### config.mk
export PLATFORM = ihp-sg13g2
export DESIGN_NAME = ctrl_fsm
export DESIGN_NICKNAME = d
export VERILOG_FILES = /design/src/rtl/ctrl_fsm.sv
export SDC_FILE = /design/constraint.sdc
export NUM_CORES = 1
export LEC_CHECK = 0
export ABC_AREA = 1
export BUFFER_PORTS_ARGS = -buffer_cell sg13g2_buf_2
export CAP_MARGIN = 15
export CORE_AREA = 18 18 117 96
export CTS_CLUSTER_DIAMETER = 100
export DETAILED_ROUTE_END_ITERATION = 7
export DIE_AREA = 0 0 135 114
export PLACE_DENSITY = 0.74
export SETUP_SLACK_MARGIN = 0.4
export SYNTH_ARGS = -nofsm -noshare
export SYNTH_HDL_FRONTEND = slang
export SYNTH_SLANG_ARGS = --single-unit
### constraint.sdc
create_clock -name clk -period 1.3 [get_ports clk]
set_clock_uncertainty 0.15 [all_clocks]
set_input_delay 0 -clock clk [delete_from_list [all_inputs] [get_ports clk]]
set_output_delay 0 -clock clk [all_outputs]
set_load 0.02 [all_outputs]
### src/rtl/ctrl_fsm.sv
// Multi-cycle control unit ahead of the ALU: fetches an instruction over a
// req/valid handshake, decodes it, and sequences rf_we and the PC.
module ctrl_fsm #(
  parameter int nBit = 16,
  parameter int PC_W = 8
) (
  input  logic            clk,
  input  logic            rst,
  output logic [PC_W-1:0] imem_addr,
  output logic            imem_req,
  input  logic            imem_valid,
  input  logic [nBit-1:0] imem_data,
  output logic [2:0]      FS,
  output logic [2:0]      da,
  output logic [2:0]      aa,
  output logic [2:0]      ba,
  output logic            b_sel,
  output logic [nBit-1:0] imm,
  output logic            rf_we,
  output logic            halted
);

  typedef enum logic [2:0] {
    S_FETCH     = 3'd0,
    S_DECODE    = 3'd1,
    S_EXECUTE   = 3'd2,
    S_WRITEBACK = 3'd3,
    S_HALT      = 3'd4
  } state_e;

  state_e          state_q, state_d;
  logic [PC_W-1:0] pc_q, pc_d;
  logic [nBit-1:0] ir_q, ir_d;
  logic [2:0]      fs_q, fs_d;
  logic [2:0]      da_q, da_d;
  logic [2:0]      aa_q, aa_d;
  logic [2:0]      ba_q, ba_d;
  logic            b_sel_q, b_sel_d;
  logic [nBit-1:0] imm_q, imm_d;
  // wr_q remembers whether the decoded opcode is write-class
  logic            wr_q, wr_d;
  logic            rf_we_q, rf_we_d;

  // Next-state, handshake capture, decode and PC update
  always_comb begin
    state_d = state_q;
    pc_d    = pc_q;
    ir_d    = ir_q;
    fs_d    = fs_q;
    da_d    = da_q;
    aa_d    = aa_q;
    ba_d    = ba_q;
    b_sel_d = b_sel_q;
    imm_d   = imm_q;
    wr_d    = wr_q;
    rf_we_d = 1'b0;
    case (state_q)
      S_FETCH: begin
        if (imem_valid) begin
          ir_d    = imem_data;
          state_d = S_DECODE;
        end else begin
          state_d = S_FETCH;
        end
      end
      S_DECODE: begin
        da_d  = ir_q[11:9];
        aa_d  = ir_q[8:6];
        ba_d  = ir_q[5:3];
        imm_d = {{(nBit-6){ir_q[5]}}, ir_q[5:0]};
        if (ir_q[15] == 1'b0) begin
          fs_d    = ir_q[14:12];
          b_sel_d = 1'b0;
          wr_d    = 1'b1;
        end else if (ir_q[15:12] == 4'b1000) begin
          fs_d    = 3'b000;
          b_sel_d = 1'b1;
          wr_d    = 1'b1;
        end else if (ir_q[15:12] == 4'b1001) begin
          fs_d    = 3'b001;
          b_sel_d = 1'b1;
          wr_d    = 1'b1;
        end else begin
          fs_d    = 3'b000;
          b_sel_d = 1'b0;
          wr_d    = 1'b0;
        end
        if (ir_q[15:12] == 4'b1111) begin
          state_d = S_HALT;
        end else begin
          state_d = S_EXECUTE;
        end
      end
      S_EXECUTE: begin
        // Registered so the pulse lines up exactly with WRITEBACK
        rf_we_d = wr_q;
        state_d = S_WRITEBACK;
      end
      S_WRITEBACK: begin
        pc_d    = pc_q + PC_W'(1);
        state_d = S_FETCH;
      end
      S_HALT: begin
        state_d = S_HALT;
      end
      default: begin
        state_d = S_FETCH;
      end
    endcase
  end

  // State and datapath-control registers with synchronous reset
  always_ff @(posedge clk) begin
    if (rst) begin
      state_q <= S_FETCH;
      pc_q    <= '0;
      ir_q    <= '0;
      fs_q    <= 3'b000;
      da_q    <= 3'b000;
      aa_q    <= 3'b000;
      ba_q    <= 3'b000;
      b_sel_q <= 1'b0;
      imm_q   <= '0;
      wr_q    <= 1'b0;
      rf_we_q <= 1'b0;
    end else begin
      state_q <= state_d;
      pc_q    <= pc_d;
      ir_q    <= ir_d;
      fs_q    <= fs_d;
      da_q    <= da_d;
      aa_q    <= aa_d;
      ba_q    <= ba_d;
      b_sel_q <= b_sel_d;
      imm_q   <= imm_d;
      wr_q    <= wr_d;
      rf_we_q <= rf_we_d;
    end
  end

  // Gating with rst keeps request and write quiet during a reset cycle
  assign imem_addr = pc_q;
  assign imem_req  = (state_q == S_FETCH) && !rst;
  assign rf_we     = rf_we_q && !rst;
  assign halted    = (state_q == S_HALT);
  assign FS        = fs_q;
  assign da        = da_q;
  assign aa        = aa_q;
  assign ba        = ba_q;
  assign b_sel     = b_sel_q;
  assign imm       = imm_q;

endmodule

==> key figures, run 1 <==
Outcome
  – Outcome: finished clean

Worst setup path
  – Worst path bufs/invs: 3
  – Worst path most repeated cell: buf_8
  – Critical path's largest stage delay: between 0.2 and 0.25 ns
  – Crit path from: state_q[0]
  – Crit start category: register
  – CP max stage cell: dfrbpq_2
  – Critical path data required time: ~1.3 ns
  – Arr. time, crit path: between 1 and 1.5 ns
  – Crit path capture type: register
  – Cells along the critical path: buf_2 -> nor2_2 -> nand3_1 -> buf_8 -> buf_8 -> o21ai_1 -> a21oi_2
  – Reg-to-Reg Start: state_q[0]
  – Critical path fanouts, max: 8
  – Critical path type: reg2reg
  – Top cell family by delay on the critical path: buffers and inverters

Worst hold path
  – HP Start: imem_valid
  – Min-Delay Path Class: in2reg

Yosys
  – Yosys cell types: 23
  – Mapped Area: roughly 3600 sq um
  – Post-synthesis register bit count: 45
  – Mean post-synth cell area: between 15 and 20 sq um
  – Syn Inst Count: approximately 210
  – Synth warn: 1
  – Seq/Total Area, Yosys: 61.3%

Power and ir drop
  – VDD IR max: ~4.5 mV
  – Sequential power share: 63.7%
  – Sw frac: between 20% and 30%
  – Net Sw Power: between 600 and 700 uW
  – Pwr per Cell Area: ~580 nW/um^2
  – Comb pwr share: between 10% and 20%
  – Leak: between 0.15 and 0.2 uW
  – Internal: between 2000 and 3000 uW
  – Clk pwr share: 18.9%

STA
  – Slew headroom: 88.6%
  – Hold slack: 0.0127 ns
  – Max-slew violations: 0
  – Max-fanout violation count: 0
  – RSZ-0062 raised after global routing: true
  – Post-layout min period: around 1.2 ns
  – Count of final setup violators: 0
  – Hold Fails Final Rpt: 0
  – Worst Tran Pin Value: 0.286 ns
  – Period Utilization, post-route: 90.5%
  – Final setup TNS: 0 ns
  – Fmax: 850 MHz

Layout
  – Register area: 2220 sq um
  – Nets: approximately 400
  – Multi-input logic area: ~1100 sq um
  – Most common cell after layout, fill and taps aside: buf_2
  – Fill cells: approximately 300
  – Commonest non-fill, non-tap cells in the layout: buf_2, tiehi, dfrbpq_1
  – Ratio of cells with drive above 1 in the final layout: between 30% and 40%
  – Layout area overhead: 56.0%
  – ANT cells: 0
  – Post-layout util: roughly three quarters

Detailed routing
  – DR iter-0 viols: between 100 and 150
  – Wl on Metal2: slightly above 5000 um
  – WL per Instance: 22.6 um
  – Final WL: 8770 um
  – DRT Pass-1 Iters: 4
  – Drt drc: 0
  – Post-DRT Antenna Nets: 0
  – WL Metal4: around 500 um
  – DR vias: 1977
  – Metal3 wire len: roughly 3200 um
  – Vias per cell: approximately 5.1

Global routing
  – First-pass GRT wire length: between 10000 and 15000 um
  – Gr usage total: about 8.0%
  – Via count of the first global-routing pass: slightly below 2k
  – Initial antenna violation count: 0
  – Gr ovfl total: 0
  – Largest net degree at the start of global routing: 9

Clocking
  – Clock Pin Slew Worst Setup and Hold Paths: approximately 0.05 ns
  – CTS tree: done
  – Hold_buf cts: 22
  – Max H-tree Level: 3
  – Clock Tree Buf Depth: 2
  – CTS Buf Count: 9
  – Root buffer cell: buf_4
  – Clock sinks: 45
  – Clock insertion delay at the later pin of the skew report: around 0.23 ns

Die
  – Initial core utilization: between 40% and 50%
  – Die Y: about 110 um
  – Die ar.: approximately 15000 sq um
  – I/O pin count: 59
  – Tapcell count: 0
  – Width of the chip: about 140 um
  – Number of core rows: 20
  – Core area: between 7000 and 8000 sq um

Placed design
  – Port bufs: between 50 and 60
  – Hpwl dp: approximately 5200 um
  – GP Congestion: approximately 0.51

Job
  – Max cap viols: 0
## sequential cells by signal, indices dropped and copies added (netlist names)
name	flops
FS	3
imm	3
wr_q	1
ir_q	16
state_q	3
aa	3
ba	3
imem_addr	8
b_sel	1
rf_we_q	1
da	3
## synthesized netlist by cell type (all sizes together)
master	n	area share, %
a21oi	35	8.8
and2	1	0.25
and3	1	0.35
buf	24	5.0
dfrbpq	45	61
inv	25	3.9
nand2	8	1.7
nand2b	2	0.66
nand3	8	2.0
nand4	1	0.30
nor2	9	1.9
nor2b	6	1.6
nor3	8	2.4
nor4	2	0.61
o21ai	35	8.8
tiehi	1	0.20
## power groups by stage
stage	registers [uW]	logic (uW)	clock network [uW]
finish	2070	564	611
global route	2070	614	681
CTS	2060	519	622
detailed placement	2090	365	0
global placement	2090	357	0
floorplan	2110	212	0
## logic make-up after synthesis
logic type	share of synthesized area, %
AOI/OAI and AO/OA	17.7
buffers and inverters	8.93
DFF	61.3
other	0.202
and+or+nand+nor	11.9
## repair_timing
item,in CTS,in global routing
pin swaps,11,12
setup buffers,33,9
endpoints found under the hold margin,24,9
gates resized for setup,40,19
setup endpoints to repair,54,55
## worst min-delay path: cells and delay by family
kind	cells	cell delay [ns]
AOI/OAI and AO/OA	1	0.05
and+or+nand+nor	1	0.07
buffers and inverters	3	0.24
## routing by layer
metal	share of wire (%)	GRT usage [%]	vias to the layer above
Metal1	-	-	1033
Metal2	58	23.9	873
Metal3	36	9.86	71
Metal4	5.7	0	0
Metal5	0	0	-
## stage by stage
step | total power [uW] | setup WS [ns] | std cells | instance area [sq um]
2_1_floorplan | 2320 | 0.265 | 255 | 3950
3_3_place_gp | 2440 | 0.198 | 308 | 4440
3_5_place_dp | 2450 | 0.134 | 308 | 4440
4_1_cts | 3200 | 0.215 | 379 | 5440
5_1_grt | 3370 | 0.0710 | 388 | 5610
6_report | 3240 | 0.124 | 388 | 5610
## worst paths after layout
path / endpoint / slack [ns] / cells past startpoint
worst min register to register: b_sel / 0.14 / 2
worst min-delay path: ir_q[3] / 0.01 / 5
worst max-delay path: ir_q[0] / 0.12 / 7
worst max register to register: ir_q[0] / 0.12 / 7
## layout make-up
| type | instances | area share [%] |
|---|---|---|
| clock buffers | 13 | 2.85 |
| flip-flops and latches | 45 | 39.5 |
| multi-input cells | 116 | 20.2 |
| clock inverters | 3 | 0.291 |
| inverters | 25 | 2.85 |
| tie cells | 45 | 5.83 |
| repair buffers | 141 | 28.4 |
(Power assumes the default switching activity.)
==> run 2, diff against run 1 <==
--- a/config.mk
+++ b/config.mk
@@ -13,7 +13,7 @@
 export DETAILED_ROUTE_END_ITERATION = 7
 export DIE_AREA = 0 0 135 114
 export PLACE_DENSITY = 0.74
-export SETUP_SLACK_MARGIN = 0.4
+export SETUP_SLACK_MARGIN = 0.2
 export SYNTH_ARGS = -nofsm -noshare
 export SYNTH_HDL_FRONTEND = slang
 export SYNTH_SLANG_ARGS = --single-unit
==> run 2 against run 1 <==
Register-to-register slack improved by 0.06 ns. Clock power decreased by 9.2%. Non-clock buffer count down 23. Flip-flop and latch count did not move. Worst setup slack gained 0.055 ns. Worst hold slack better by 0.012 ns. Largest cell class unchanged.
==> key figures, run 2 (synthesis results as in run 1) <==
Global routing
  – Gr usage total: 6.64%
  – First-pass GRT wire length: about 11000 um
  – Metal2 usage: 18.3%
  – Largest net degree at the start of global routing: 9
  – Global Route Metal4 Usage: 0%
  – GR Util Metal3: approximately a tenth
  – Most Crowded Layer GR: Metal2
  – Via count of the first global-routing pass: approximately 1.8k
  – Initial antenna violation count: 0
  – Gr ovfl total: 0

Detailed routing
  – WL per Instance: 20.2 um
  – DR iter-0 viols: between 60 and 70
  – DRT Pass-1 Iters: 4
  – Final WL: 7290 um
  – Post-DRT Antenna Nets: 0
  – Drt drc: 0
  – DR vias: 1775
  – Vias per cell: between 4 and 5

Placed design
  – GP Congestion: 0.504
  – Post-placement worst setup slack: just under 0.08 ns
  – Hpwl dp: a little over 5000 um
  – Port bufs: 58

STA
  – Final setup TNS: 0 ns
  – Hold Fails Final Rpt: 0
  – Fmax: 892 MHz
  – Post-layout min period: between 1 and 1.5 ns
  – Final WS setup: 0.179 ns
  – Slew headroom: 90.8%
  – Max-slew violations: 0
  – Count of final setup violators: 0
  – Period Utilization, post-route: a little under nine tenths
  – RSZ-0062 raised after global routing: true
  – Worst Tran Pin Value: about 0.23 ns
  – Max-fanout violation count: 0

Worst setup path
  – Critical path fanouts, max: 8
  – Arr. time, crit path: roughly 1.1 ns
  – Critical path data required time: around 1.3 ns
  – Crit start category: register
  – Cells along the critical path: inv_4 -> buf_1 -> nand3_1 -> buf_4 -> buf_2 -> o21ai_1 -> a21oi_1
  – CP max stage cell: dfrbpq_2
  – Critical path's largest stage delay: about 0.21 ns
  – Crit path capture type: register
  – Critical path type: reg2reg

Clocking
  – Clock insertion delay at the later pin of the skew report: 0.23 ns
  – Max H-tree Level: 3
  – Clock Pin Slew Worst Setup and Hold Paths: around 0.050 ns
  – CTS tree: done
  – Root buffer cell: buf_4
  – Clock Tree Buf Depth: 2
  – CTS Buf Count: 9
  – Clock sinks: 45

Layout
  – Layout area overhead: 43.3%
  – Commonest non-fill, non-tap cells in the layout: buf_2, tiehi, dfrbpq_1
  – Most common cell after layout, fill and taps aside: buf_2
  – Ratio of cells with drive above 1 in the final layout: between 20% and 30%
  – Largest register FFs: 16
  – Most flop-heavy register: ir_q
  – ANT cells: 0
  – Nets: about 380

Outcome
  – Outcome: finished clean

Power and ir drop
  – Pwr per Cell Area: about 600 nW/um^2
  – Leak: around 0.18 uW
  – VDD IR max: roughly 5.2 mV

Die
  – Number of core rows: 20
  – Die Y: approximately 110 um
  – I/O pin count: just under 60
  – Initial core utilization: between 40 and 50%
  – Core area: between 7000 and 8000 sq um
  – Tapcell count: 0
  – Width of the chip: 135 um
  – Die ar.: 15400 sq um

Worst hold path
  – Min-Delay Path Class: in2reg

Job
  – Max cap viols: 0
-- run 2: changes by cell type in the layout (fill, tap and decap cells not counted), sizes merged --
| cell | change |
|---|---|
| buf | -26 |
| dlygate4sd3 | -1 |
-- run 2: layer usage --
metal / share of wire (%) / routed length (um) / vias to the layer above
Metal2: 59 / 4320 / 751
Metal1: - / - / 982
Metal4: 3.0 / 217 / 2
Metal3: 38 / 2740 / 40
Metal5: 0.12 / 9 / -
-- run 2: cell type report --
type / instances / area, sq um
multi-input cells: 116 / 1080
repair buffers: 118 / 1240
fillers: 346 / 2290
tie cells: 45 / 327
flip-flops and latches: 45 / 2210
clock inverters: 3 / 16.3
inverters: 25 / 145
clock buffers: 9 / 131
-- run 2: per-stage QoR --
step	hold WS, ns	std cells	total power [uW]	area, sq um	util [%]
final	0.0244	361	3080	5150	69.2
after global routing	0.0348	361	3200	5150	69.2
after CTS	0.0133	350	3070	5030	67.6
after detailed placement	0.0261	308	2460	4440	59.6
after global placement	0.0202	308	2450	4440	59.6
after floorplan	-0.00907	255	2310	3910	-
-- run 2: timing repair --
item | 4_1_cts | 5_1_grt
hold endpoints to repair | 25 | 0
endpoints found under the setup margin | 28 | 32
setup buffers | 9 | 11
pin swaps | 5 | 9
hold buffers | 21 | 0
resized for setup | 9 | 14
-- run 2: where the power goes --
group	switching (uW)	internal, uW
sequential	40.1	2030
clock	294	261
combinational	255	205
total	590	2490
-- run 2: final timing paths --
| kind | startpoint | end | slack (ns) | cells past startpoint |
|---|---|---|---|---|
| max | state_q[2] | ir_q[8] | 0.18 | 7 |
| min | rst | ir_q[6] | 0.02 | 5 |
| max reg2reg | state_q[2] | ir_q[8] | 0.18 | 7 |
| min reg2reg | wr_q | rf_we_q | 0.14 | 2 |
-- run 2: critical path, delay by kind of cell (launching register included) --
family	cells	cell delay (ns)
compound gates	2	0.17
flops	1	0.21
buf+inv	4	0.35
simple gates	1	0.12
